<file path="src/rtl/cnn_pkg.sv">
// Shared CNN loader types and constants.
// Kernel byte counts, conv type codes, loader FSM states.
package cnn_pkg;

    localparam int KERNEL_3X3_BYTES = 9;
    localparam int KERNEL_1X1_BYTES = 1;
    localparam int CH_NUM           = 8;

    localparam logic CONV_3X3 = 1'b0;
    localparam logic CONV_1X1 = 1'b1;

    typedef enum logic [2:0] {
        IDLE,
        FILL,
        EMIT,
        WRITE,
        DONE
    } ld_state_e;

    function automatic logic [3:0] kernel_bytes(input logic conv);
        return (conv == CONV_1X1) ? 4'(KERNEL_1X1_BYTES)
                                  : 4'(KERNEL_3X3_BYTES);
    endfunction

endpackage

</file>
<file path="src/rtl/weight_kernel_stage.sv">
// Staging store for one kernel (up to 9 bytes).
// Ports: i_clk/i_rst_n, write port (i_we, i_widx, i_wbyte), read mux (i_ridx -> o_rbyte).
module weight_kernel_stage
    import cnn_pkg::*;
(
    input  logic       i_clk,
    input  logic       i_rst_n,
    input  logic       i_we,
    input  logic [3:0] i_widx,
    input  logic [7:0] i_wbyte,
    input  logic [3:0] i_ridx,
    output logic [7:0] o_rbyte
);

    logic [7:0] r_mem [KERNEL_3X3_BYTES];

    always_ff @(posedge i_clk or negedge i_rst_n) begin
        if (!i_rst_n) begin
            for (int i = 0; i < KERNEL_3X3_BYTES; i++) begin
                r_mem[i] <= '0;
            end
        end else if (i_we && (i_widx < 4'(KERNEL_3X3_BYTES))) begin
            r_mem[i_widx] <= i_wbyte;
        end
    end

    assign o_rbyte = (i_ridx < 4'(KERNEL_3X3_BYTES)) ? r_mem[i_ridx] : 8'h00;

endmodule

</file>
<file path="src/rtl/weight_stream_loader.sv">
// Weight byte-stream loader: stages a kernel, replays it as a gap-free
// burst, then strobes wr_en with wr_addr/ch_cnt. Inputs: sclk, s_rst_n,
// start, conv_type_in, kernel_num, s_data/s_valid. Outputs: s_ready,
// weight_data_in/_vld, wr_en, wr_addr, ch_cnt, conv_type, busy, done.
module weight_stream_loader #(
    parameter  int ADDR_W = 8,
    parameter  int CH_NUM = 8,
    localparam int CH_W   = $clog2(CH_NUM)
) (
    input  logic              sclk,
    input  logic              s_rst_n,
    input  logic              start,
    input  logic              conv_type_in,
    input  logic [ADDR_W:0]   kernel_num,
    input  logic [7:0]        s_data,
    input  logic              s_valid,
    output logic              s_ready,
    output logic [7:0]        weight_data_in,
    output logic              weight_data_in_vld,
    output logic              wr_en,
    output logic [ADDR_W-1:0] wr_addr,
    output logic [CH_W-1:0]   ch_cnt,
    output logic              conv_type,
    output logic              busy,
    output logic              done
);

    import cnn_pkg::*;

    ld_state_e         r_state;
    ld_state_e         w_next;
    logic              r_conv;
    logic [ADDR_W:0]   r_knum;
    logic [ADDR_W:0]   w_knum_m1;
    logic [3:0]        r_byte_cnt;
    logic [3:0]        r_emit_cnt;
    logic [ADDR_W-1:0] r_addr;
    logic [CH_W-1:0]   r_ch;
    logic [7:0]        r_data;
    logic              r_vld;
    logic              r_wr_en;
    logic              r_busy;
    logic              r_done;
    logic [3:0]        w_k;
    logic              w_acc;
    logic              w_last_byte;
    logic              w_last_emit;
    logic              w_last_kernel;
    logic              w_ch_wrap;
    logic [3:0]        w_ridx;
    logic [7:0]        w_rbyte;

    assign w_k           = kernel_bytes(r_conv);
    assign w_acc         = (r_state == FILL) && s_valid;
    assign w_last_byte   = w_acc && (r_byte_cnt == w_k - 4'd1);
    assign w_last_emit   = (r_state == EMIT) && (r_emit_cnt == w_k - 4'd1);
    assign w_knum_m1     = r_knum - {{ADDR_W{1'b0}}, 1'b1};
    assign w_ch_wrap     = (r_ch == CH_W'(CH_NUM - 1));
    assign w_last_kernel = ({1'b0, r_addr} == w_knum_m1) && w_ch_wrap;
    // Look one byte ahead so the replay register is loaded in time.
    assign w_ridx        = (r_state == EMIT) ? r_emit_cnt + 4'd1 : 4'd0;

    weight_kernel_stage u_stage (
        .i_clk   (sclk),
        .i_rst_n (s_rst_n),
        .i_we    (w_acc),
        .i_widx  (r_byte_cnt),
        .i_wbyte (s_data),
        .i_ridx  (w_ridx),
        .o_rbyte (w_rbyte)
    );

    always_ff @(posedge sclk or negedge s_rst_n) begin
        if (!s_rst_n) r_state <= IDLE;
        else          r_state <= w_next;
    end

    always_comb begin
        w_next = r_state;
        case (r_state)
            IDLE: begin
                if (start) w_next = (kernel_num == '0) ? DONE : FILL;
            end
            FILL: begin
                if (w_last_byte) w_next = EMIT;
            end
            EMIT: begin
                if (w_last_emit) w_next = WRITE;
            end
            WRITE: begin
                w_next = w_last_kernel ? DONE : FILL;
            end
            DONE: begin
                w_next = IDLE;
            end
            default: begin
                w_next = IDLE;
            end
        endcase
    end

    always_ff @(posedge sclk or negedge s_rst_n) begin
        if (!s_rst_n) begin
            r_conv     <= 1'b0;
            r_knum     <= '0;
            r_byte_cnt <= '0;
            r_emit_cnt <= '0;
            r_addr     <= '0;
            r_ch       <= '0;
            r_data     <= '0;
            r_vld      <= 1'b0;
            r_wr_en    <= 1'b0;
            r_busy     <= 1'b0;
            r_done     <= 1'b0;
        end else begin
            r_vld   <= (w_next == EMIT);
            r_wr_en <= (w_next == WRITE);
            r_done  <= (w_next == DONE);
            r_busy  <= (w_next != IDLE);
            if ((r_state == IDLE) && start) begin
                r_conv     <= conv_type_in;
                r_knum     <= kernel_num;
                r_byte_cnt <= '0;
                r_emit_cnt <= '0;
                r_addr     <= '0;
                r_ch       <= '0;
            end
            if (w_acc) begin
                r_byte_cnt <= w_last_byte ? 4'd0 : r_byte_cnt + 4'd1;
            end
            // A 1-byte kernel is still being written; bypass the stage.
            if (w_last_byte) begin
                r_data     <= (w_k == 4'd1) ? s_data : w_rbyte;
                r_emit_cnt <= '0;
            end else if (r_state == EMIT) begin
                r_emit_cnt <= r_emit_cnt + 4'd1;
                if (!w_last_emit) r_data <= w_rbyte;
            end
            if (r_state == WRITE) begin
                if (w_last_kernel) begin
                    r_addr <= '0;
                    r_ch   <= '0;
                end else begin
                    r_ch <= w_ch_wrap ? '0 : r_ch + 1'b1;
                    if (w_ch_wrap) r_addr <= r_addr + 1'b1;
                end
            end
        end
    end

    assign s_ready            = (r_state == FILL);
    assign weight_data_in     = r_data;
    assign weight_data_in_vld = r_vld;
    assign wr_en              = r_wr_en;
    assign wr_addr            = r_addr;
    assign ch_cnt             = r_ch;
    assign conv_type          = r_conv;
    assign busy               = r_busy;
    assign done               = r_done;

endmodule

</file>
<file path="config.mk">
export PLATFORM = asap7
export DESIGN_NAME = weight_stream_loader
export DESIGN_NICKNAME = d
export VERILOG_FILES = /design/src/rtl/cnn_pkg.sv /design/src/rtl/weight_kernel_stage.sv /design/src/rtl/weight_stream_loader.sv
export SDC_FILE = /design/constraint.sdc
export NUM_CORES = 1
export LEC_CHECK = 0
export BUFFER_PORTS_ARGS = -buffer_cell BUFx3_ASAP7_75t_R
export CAP_MARGIN = 10
export CORE_ASPECT_RATIO = 0.75
export CORE_UTILIZATION = 40
export CORNER = BC
export CTS_CLUSTER_SIZE = 12
export DETAILED_ROUTE_END_ITERATION = 10
export GPL_ROUTABILITY_DRIVEN = 0
export MAX_ROUTING_LAYER = M5
export PLACE_DENSITY_LB_ADDON = 0.08
export SLEW_MARGIN = 20
export SYNTH_ARGS = -nofsm -noshare
export SYNTH_HDL_FRONTEND = slang
export SYNTH_SLANG_ARGS = --single-unit
</file>
<file path="constraint.sdc">
# times in ps, capacitances in fF
create_clock -name sclk -period 320 [get_ports sclk]
set_input_delay 64 -clock sclk [delete_from_list [all_inputs] [get_ports sclk]]
set_output_delay 64 -clock sclk [all_outputs]
set_load 10 [all_outputs]
</file>
==> results of run 1 <==
-- stage by stage --
step | cells | setup WS, ps | instance area, um2 | power [mW] | util [%]
floorplan | 756 | 73.02 | 97.45 | 2.088 | -
detailed placement | 862 | 57.89 | 101.7 | 2.254 | 44.86
global route | 893 | 49.52 | 107.6 | 3.073 | 47.45
finish | 893 | 54.59 | 107.6 | 2.982 | 47.45
CTS | 893 | 56.02 | 107.6 | 2.988 | 47.45
global placement | 862 | 60.34 | 101.7 | 2.241 | 44.86
-- cells in the mapped netlist, drive strengths merged --
cell / count / area (um2)
DFFASRHQN: 115 / 43.59
AO21: 94 / 8.223
OA21: 67 / 6.838
NOR2: 61 / 5.395
AND2: 45 / 3.937
INV: 43 / 1.881
BUF: 42 / 3.208
NAND2: 39 / 3.412
OR2: 23 / 2.012
OR3: 16 / 1.400
AND3: 15 / 1.312
AO221: 10 / 1.473
AOI21: 10 / 1.166
OAI22: 9 / 1.312
AO32: 8 / 0.9331
OR4: 8 / 0.8165
AND4: 6 / 0.6269
XNOR2: 5 / 0.8019
XOR2: 5 / 0.8019
OA211: 4 / 0.4666
AND5: 3 / 0.6998
NAND3: 3 / 0.4811
OAI21: 3 / 0.3499
AO211: 2 / 0.4666
OR5: 2 / 0.2333
AO22: 1 / 0.1312
AO31: 1 / 0.2333
OA31: 1 / 0.2187
TIEHI: 1 / 0.04374
-- sequential cells by signal, indices dropped and copies added, names as in the netlist --
signal,count
weight_data_in,8
wr_en,1
busy,1
r_knum,9
r_emit_cnt,4
u_stage.r_mem,72
ch_cnt,3
wr_addr,8
conv_type,1
done,1
r_byte_cnt,4
weight_data_in_vld,1
r_state,2
-- worst max-delay path, stage by stage, from the launching register on --
cell and delay (ps):
DFFASRHQNx1 62, AND4x2 40, XNOR2x2 27, AO221x1 26, AO211x2 19, OA21x2 26
OA211x2 31, AO221x2 25
-- power by group through the flow --
stage	clock network (mW)	logic, mW	registers [mW]
2_1_floorplan	0	1.11	0.973
3_3_place_gp	0	1.23	1.01
6_report	0.733	1.24	1.01
3_5_place_dp	0	1.24	1.01
4_1_cts	0.739	1.24	1.01
5_1_grt	0.756	1.30	1.02
-- per-layer routing --
metal,vias to the layer above,wire length (um),GRT usage (%)
M6,0,0,-
M5,0,54,2.553
M3,346,889,14.95
M7,-,0,-
M4,53,171,2.777
M1,2362,-,-
M2,3771,982,23.36
-- path summary, 6_finish.rpt --
kind                                          startpoint  cells after the start                             to  slack, ps
max in group asynchronous                        s_rst_n                      2      r_emit_cnt[0]$_DFFE_PN0P_        224
hold / removal                                   s_rst_n                      1          ch_cnt[1]$_DFFE_PN0P_          6
setup reg to reg                   r_knum[2]$_DFFE_PN0P_                      7           wr_addr[5]$_DFF_PN0_         55
setup / recovery                   r_knum[2]$_DFFE_PN0P_                      7           wr_addr[5]$_DFF_PN0_         55
min in group sclk                          kernel_num[3]                      2          r_knum[3]$_DFFE_PN0P_         15
hold reg to reg            u_stage.r_mem[63]$_DFFE_PN0P_                      2  u_stage.r_mem[63]$_DFFE_PN0P_         48
-- kinds of logic (layout without fill, tap and decap cells) --
| family | after synthesis | in the layout | share of synthesized area, % |
|---|---|---|---|
| simple gates | 221 | 221 | 21.98 |
| buf+inv | 85 | 126 | 5.503 |
| xor+xnor | 10 | 10 | 1.734 |
| flops | 115 | 115 | 47.15 |
| compound gates | 210 | 210 | 23.59 |
| other cells | 1 | 115 | 0.04730 |
-- layout make-up --
class	instances	share of cell area, %
clock buffers	27	5.190
well taps	96	2.602
inverters	43	1.748
clock inverters	4	0.2846
repair buffers	52	4.336
flip-flops and latches	115	40.52
multi-input cells	441	40.65
tie cells	115	4.675
==> flow_metrics.env, run 1 <==
export IMPL_outcome="finished clean"
export IMPL_wl_per_cell_um=2.349
export IMPL_grt_pass1_vias=5739
export IMPL_setup_tns_final_ps=0
export IMPL_rsz0062_at_grt="no"
export IMPL_grt_pass1_wl_mm=3.219
export IMPL_syn_area_per_cell_um2=0.1440
export IMPL_core_region_area_um2=226.7
export IMPL_ys_ff_latch=115
export IMPL_period_share_pct=82.94
export IMPL_slew_headroom_pct=60.20
export IMPL_grt_max_degree=60
export IMPL_regArea_um2=43.59
export IMPL_num_antenna_cells=0
export IMPL_yosys_warnings=1
export IMPL_finalMaxSlewViolations=0
export IMPL_clockPowerShare_pct=24.6
export IMPL_crit_fanout=10
export IMPL_hold_ws_ps=6.388
export IMPL_powerDensity_mw_per_mm2=27720
export IMPL_final_cell_mix="DFFASRHQNx1, TIEHIx1, AO21x1"
export IMPL_critPathArrivalTime_ps=321
export IMPL_routed_wl_mm=2.098
export IMPL_htreeDepth=4
export IMPL_period_minus_slack_ps=265.4
export IMPL_setup_violations=0
export IMPL_area_delta_synth_final_pct=16.37
export IMPL_finClkSkew_ps=3.726
export IMPL_root_buffer="BUFx4"
export IMPL_clk_latency_ps=63
export IMPL_seqPwrFrac_pct=33.8
export IMPL_switchingPower_mw=1.053
export IMPL_swShare_pct=35.31
export IMPL_fill_cells=1200
export IMPL_p_int_mw=1.929
export IMPL_ctsResizeCount=0
export IMPL_cts_buffers=17
export IMPL_cts_hold_fix_buffers=0
export IMPL_yosysUniqueCellTypes=35
export IMPL_clk_pin_slew_ps=10
export IMPL_synth_seq_area_share_pct=47.15
export IMPL_startpoint_type="flip-flop"
export IMPL_multi_input_area_um2=43.74
export IMPL_drv_cap=0
export IMPL_worstMarginPinSlew_ps=127.4
export IMPL_dp_hpwl_mm=1.489
export IMPL_clockBufferDepth=2
export IMPL_layout_drive_gt1_share_pct=30.24
export IMPL_p_leak_nw=58.48
export IMPL_postCtsSetupBuffers=0
export IMPL_die_h_um=15.17
export IMPL_grt_usage_pct=11.50
export IMPL_crit_required_ps=376
export IMPL_vias=6532
export IMPL_finalHoldViolCount=0
export IMPL_viasPerCell=7.315
export IMPL_portBuffers=46
export IMPL_drt_iter0_markers=161
export IMPL_rows=48
export IMPL_dr_pass1_iters=4
export IMPL_cts_tree="built"
export IMPL_synth_cells=642
export IMPL_clock_sinks=115
export IMPL_die_w_um=19.56
export IMPL_hold_path_class="in2async"
export IMPL_io_pins=47
export IMPL_overflow=0
export IMPL_fmax_mhz=3768
export IMPL_die_area_um2=296.6
export IMPL_ir_worst_vdd_mv=5.052
export IMPL_ant_nets=0
export IMPL_syn_cell_area_um2=92.47
export IMPL_path_class="reg2reg"
export IMPL_drc=0
export IMPL_start_util_pct=40.78
export IMPL_comb_power_share_pct=41.6
export IMPL_nets=807
export IMPL_cp_end_kind="flip-flop"
(Power assumes the default switching activity.)
==> inputs of run 2 (changes only) <==
==> constraint.sdc (replaced) <==
# times in ps, capacitances in fF
create_clock -name sclk -period 242 [get_ports sclk]
set_input_delay 48.4 -clock sclk [delete_from_list [all_inputs] [get_ports sclk]]
set_output_delay 48.4 -clock sclk [all_outputs]
set_load 10 [all_outputs]
==> flow_metrics.env, run 2 (synthesized netlist as in run 1, its figures left out) <==
export IMPL_outcome="finished clean"
export IMPL_setup_tns_final_ps=0
export IMPL_fill_cells=1202
export IMPL_area_delta_synth_final_pct=20.04
export IMPL_grt_pass1_wl_mm=3.240
export IMPL_slew_headroom_pct=66.03
export IMPL_portBuffers=46
export IMPL_drt_iter0_markers=193
export IMPL_grt_max_degree=37
export IMPL_ir_worst_vdd_mv=8.214
export IMPL_hold_path_class="in2async"
export IMPL_worst_path_buf_inv=1
export IMPL_hold_ws_ps=1.903
export IMPL_die_w_um=19.56
export IMPL_cp_end_kind="flip-flop"
export IMPL_die_h_um=15.17
export IMPL_cts_tree="built"
export IMPL_dr_pass1_iters=4
export IMPL_numPlacedInstances=892
export IMPL_clock_sinks=115
export IMPL_routed_wl_mm=2.094
export IMPL_period_share_pct=98.50
export IMPL_rsz0062_at_grt="no"
export IMPL_finalHoldViolCount=0
export IMPL_final_cell_mix="DFFASRHQNx1, TIEHIx1, AO21x1"
export IMPL_crit_required_ps=289
export IMPL_cp_slowest_cell="DFFASRHQNx1"
export IMPL_vias=6604
export IMPL_ant_nets=0
export IMPL_io_pins=47
export IMPL_drv_cap=0
export IMPL_period_minus_slack_ps=238.4
export IMPL_worstMarginPinSlew_ps=108.7
export IMPL_drc=0
export IMPL_critPathArrivalTime_ps=286
export IMPL_die_area_um2=296.6
export IMPL_overflow=0
export IMPL_cts_buffers=17
export IMPL_multi_input_area_um2=43.74
export IMPL_slowest_delay_ps=51
export IMPL_crit_family="compound AO/OA/AOI/OAI gates"
export IMPL_crit_chain="AND4x2, XNOR2x2, AO221x1, AO211x2, OA21x2, BUFx6f, AO21x1, OA31x2"
export IMPL_rows=48
export IMPL_clk_latency_ps=61
export IMPL_regMostFlops="u_stage.r_mem"
export IMPL_postCtsSetupBuffers=0
export IMPL_powerDensity_mw_per_mm2=36050
export IMPL_finalMaxSlewViolations=0
export IMPL_root_buffer="BUFx4"
export IMPL_crit_fanout=8
export IMPL_top_regs="u_stage.r_mem: 72 flops, r_knum: 9 flops"
export IMPL_nets=844
export IMPL_core_region_area_um2=226.7
export IMPL_layout_drive_gt1_share_pct=33.53
export IMPL_clockBufferDepth=2
export IMPL_htreeDepth=4
export IMPL_regArea_um2=43.59
export IMPL_num_antenna_cells=0
export IMPL_dp_hpwl_mm=1.488
export IMPL_grt_usage_pct=11.45
export IMPL_start_util_pct=40.78
export IMPL_startpoint_type="flip-flop"
export IMPL_instances_no_fill=931
export IMPL_grt_pass1_vias=5863
export IMPL_clk_pin_slew_ps=11
export IMPL_wl_per_cell_um=2.249
export IMPL_finClkSkew_ps=3.033
export IMPL_p_leak_nw=62.54
export IMPL_path_class="reg2reg"
export IMPL_setup_violations=0
export IMPL_largest_reg_flops=72
export IMPL_viasPerCell=7.093
export IMPL_fmax_mhz=4195
run 2: area by class of cell:
type	count	share of cell area (%)
clock buffers	28	5.044
well taps	96	2.522
inverters	43	1.708
tie cells	115	4.532
flip-flops and latches	115	39.27
repair buffers	89	7.238
multi-input cells	441	39.41
clock inverters	4	0.2758
run 2: worst register-to-register path, stage by stage, from the launching register on:
cell	delay, ps
DFFASRHQNx1	51
AND4x2	37
XNOR2x2	25
AO221x1	25
AO211x2	19
OA21x2	19
BUFx6f	16
AO21x1	13
OA31x2	20
run 2: routing by layer:
metal  part of all wire [%]  track usage (%)  wire [um]  vias up
M6                        0                -          0        0
M2                       48            24.27       1009     3772
M1                        -                -          -     2437
M5                      1.8            2.118         37        0
M4                      8.1            2.345        170       37
M3                       42            14.67        876      358
M7                        0                -          0        -
run 2: power breakdown:
part | switching, mW | internal, mW
Combinational | 0.879 | 0.859
Clock | 0.311 | 0.651
Sequential | 0.211 | 1.09
Total | 1.40 | 2.60
run 2: path summary, 6_finish.rpt:
check / slack, ps / cells after the start / from / to
hold reg to reg: 48 / 2 / u_stage.r_mem[42]$_DFFE_PN0P_ / u_stage.r_mem[42]$_DFFE_PN0P_
setup / recovery: 4 / 8 / r_knum[2]$_DFFE_PN0P_ / wr_addr[4]$_DFF_PN0_
max in group asynchronous: 165 / 3 / s_rst_n / u_stage.r_mem[66]$_DFFE_PN0P_
min in group sclk: 10 / 2 / s_data[7] / u_stage.r_mem[47]$_DFFE_PN0P_
hold / removal: 2 / 2 / s_rst_n / wr_addr[2]$_DFF_PN0_
setup reg to reg: 4 / 8 / r_knum[2]$_DFFE_PN0P_ / wr_addr[4]$_DFF_PN0_
run 2: stage by stage:
stage               utilization [%]  cell area [um2]  total power [mW]  setup slack [ps]
floorplan                         -            97.47             2.761             1.224
global placement              46.10            104.5             3.024             8.511
detailed placement            46.10            104.5             3.040             4.839
CTS                           48.93            110.9             4.011             1.727
global route                  48.95            111.0             4.126            0.8157
finish                        48.95            111.0             4.002             3.628
run 2: repair_timing:
item,in CTS,in global routing
hold buffers,7,0
hold endpoints to repair,33,0
resized for setup,0,2
setup endpoints to repair,0,1
==> inputs of run 3 (changes only) <==
--- a/config.mk
+++ b/config.mk
@@ -10,9 +10,11 @@
 export CORE_ASPECT_RATIO = 0.75
 export CORE_UTILIZATION = 40
 export CORNER = BC
+export CTS_CLUSTER_DIAMETER = 20
 export CTS_CLUSTER_SIZE = 12
 export DETAILED_ROUTE_END_ITERATION = 10
 export GPL_ROUTABILITY_DRIVEN = 0
+export GPL_TIMING_DRIVEN = 0
 export MAX_ROUTING_LAYER = M5
 export PLACE_DENSITY_LB_ADDON = 0.08
 export SLEW_MARGIN = 20
==> flow_metrics.env, run 3 (synthesized netlist as in run 1, its figures left out) <==
export IMPL_outcome="finished, violations left"
export IMPL_violations="negative setup slack"
export IMPL_regArea_um2=43.59
export IMPL_ant_nets=0
export IMPL_clock_sinks=115
export IMPL_p_leak_nw=63.53
export IMPL_grt_pass1_wl_mm=3.282
export IMPL_top_regs="u_stage.r_mem: 72 flops, r_knum: 9 flops"
export IMPL_grt_pass1_vias=5869
export IMPL_crit_required_ps=288
export IMPL_setup_violations=2
export IMPL_period_share_pct=101.3
export IMPL_crit_fanout=6
export IMPL_path_class="reg2reg"
export IMPL_wl_m3_um=900
export IMPL_finClkSkew_ps=3.905
export IMPL_regMostFlops="u_stage.r_mem"
export IMPL_routed_wl_mm=2.159
export IMPL_setup_slack_ps=-3.243
export IMPL_portBuffers=38
export IMPL_grt_max_degree=49
export IMPL_io_pins=47
export IMPL_multi_input_area_um2=44.02
export IMPL_rows=48
export IMPL_clk_latency_ps=63
export IMPL_post_route_util_pct=49.45
export IMPL_wl_per_cell_um=2.273
export IMPL_hold_ws_ps=5.148
export IMPL_area_delta_synth_final_pct=21.26
export IMPL_die_h_um=15.17
export IMPL_nets=866
export IMPL_rrSetupSlack_ps=-3
export IMPL_drc=0
export IMPL_vias=6845
export IMPL_clk_pin_slew_ps=11
export IMPL_cts_tree="built"
export IMPL_dr_pass1_iters=4
export IMPL_m2Wirelength_mm=1.025
export IMPL_num_antenna_cells=0
export IMPL_rr_endpoint="wr_addr[1]$_DFF_PN0_"
export IMPL_final_cell_mix="DFFASRHQNx1, TIEHIx1, AO21x1"
export IMPL_worstMarginPinSlew_ps=136.9
export IMPL_r2r_start="r_knum[2]$_DFFE_PN0P_"
export IMPL_root_buffer="BUFx4"
export IMPL_dr_wl_m4_um=194
export IMPL_powerDensity_mw_per_mm2=35240
export IMPL_rsz0062_at_grt="yes"
export IMPL_finalHoldViolCount=0
export IMPL_period_minus_slack_ps=245.2
export IMPL_cts_buffers=17
export IMPL_start_util_pct=40.78
export IMPL_fill_cells=1182
export IMPL_critPathArrivalTime_ps=291
export IMPL_overflow=0
export IMPL_largest_reg_flops=72
export IMPL_reg2regPathDepth=10
export IMPL_die_w_um=19.56
export IMPL_slew_headroom_pct=57.23
export IMPL_startpoint_type="flip-flop"
export IMPL_layout_drive_gt1_share_pct=35.71
export IMPL_core_region_area_um2=226.7
export IMPL_clockBufferDepth=2
export IMPL_dp_hpwl_mm=1.568
export IMPL_finalMaxSlewViolations=0
export IMPL_ir_worst_vdd_mv=7.209
export IMPL_fmax_mhz=4078
export IMPL_die_area_um2=296.6
export IMPL_drv_cap=0
export IMPL_grt_usage_pct=11.72
export IMPL_cp_end_kind="flip-flop"
export IMPL_viasPerCell=7.205
export IMPL_htreeDepth=4
export IMPL_hold_path_class="in2async"
export IMPL_drt_iter0_markers=217
-- run 3: cell types whose count changed in the layout (fill, tap and decap cells not counted), moves of 2 or more --
cell / change
AND2x2: -2
BUFx2: +33
AND2x4: +2
BUFx16f: +2
OR3x1: -2
BUFx3: -9
BUFx6f: -4
BUFx12: -5
OR3x2: +2
-- run 3: how the worst max path moves through the flow --
stage                                     start                            end  slack, ps  depth (start not counted)
after floorplan           r_knum[1]$_DFFE_PN0P_           wr_addr[5]$_DFF_PN0_          1                          7
after global placement           done$_DFF_PN0_  weight_data_in[0]$_DFFE_PN0P_        -22                          8
after detailed placement         done$_DFF_PN0_  weight_data_in[0]$_DFFE_PN0P_        -24                          8
after CTS                 r_knum[1]$_DFFE_PN0P_           wr_addr[5]$_DFF_PN0_    -0.0009                          8
after global routing      r_knum[1]$_DFFE_PN0P_           wr_addr[5]$_DFF_PN0_         -6                          8
final                     r_knum[2]$_DFFE_PN0P_           wr_addr[1]$_DFF_PN0_         -3                         10
-- run 3: what timing repair did --
| item | 4_1_cts | 5_1_grt |
|---|---|---|
| hold buffers | 7 | 0 |
| endpoints found under the setup margin | 31 | 29 |
| setup buffers | 17 | 8 |
| pin swaps | 1 | 6 |
| endpoints found under the hold margin | 15 | 0 |
| resized for setup | 5 | 12 |
-- run 3: final cells by class --
| type | instances | area share, % |
|---|---|---|
| tie cells | 115 | 4.486 |
| flip-flops and latches | 115 | 38.88 |
| inverters | 43 | 1.704 |
| clock buffers | 26 | 4.239 |
| repair buffers | 72 | 5.943 |
| multi-input cells | 441 | 39.26 |
| plain buffers | 39 | 2.796 |
| well taps | 96 | 2.497 |
| clock inverters | 3 | 0.1951 |
-- run 3: worst max-delay path, cell delays in order (launching register included) --
cell,delay [ps]
DFFASRHQNx1,43
BUFx6f,16
AND4x2,31
BUFx3,17
AO21x1,15
AO32x1,19
AO211x2,19
OA21x2,21
BUFx3,17
OA21x2,16
AO21x1,12
-- run 3: layer usage --
layer	vias to the layer above	GRT usage [%]	part of all wire, %
M1	2478	-	-
M2	3904	25.12	47
M3	430	14.86	42
M4	33	2.345	9.0
M5	0	2.104	1.8
M6	0	-	0
M7	-	-	0
-- run 3: through the flow --
step	power, mW	TNS, ps	setup WS (ps)	instances	instance area, um2
2_1_floorplan	2.761	0	1.224	756	97.47
3_3_place_gp	3.019	-185.0	-22.11	890	103.6
3_5_place_dp	3.033	-204.1	-23.60	892	104.2
4_1_cts	3.931	0	-0.0009159	943	111.2
5_1_grt	4.078	-15.82	-6.089	950	112.1
6_report	3.951	-5.963	-3.243	950	112.1
-- run 3: where the power goes --
part	internal (mW)	switching, mW
clock network	0.541	0.290
registers	1.09	0.206
logic	0.904	0.920
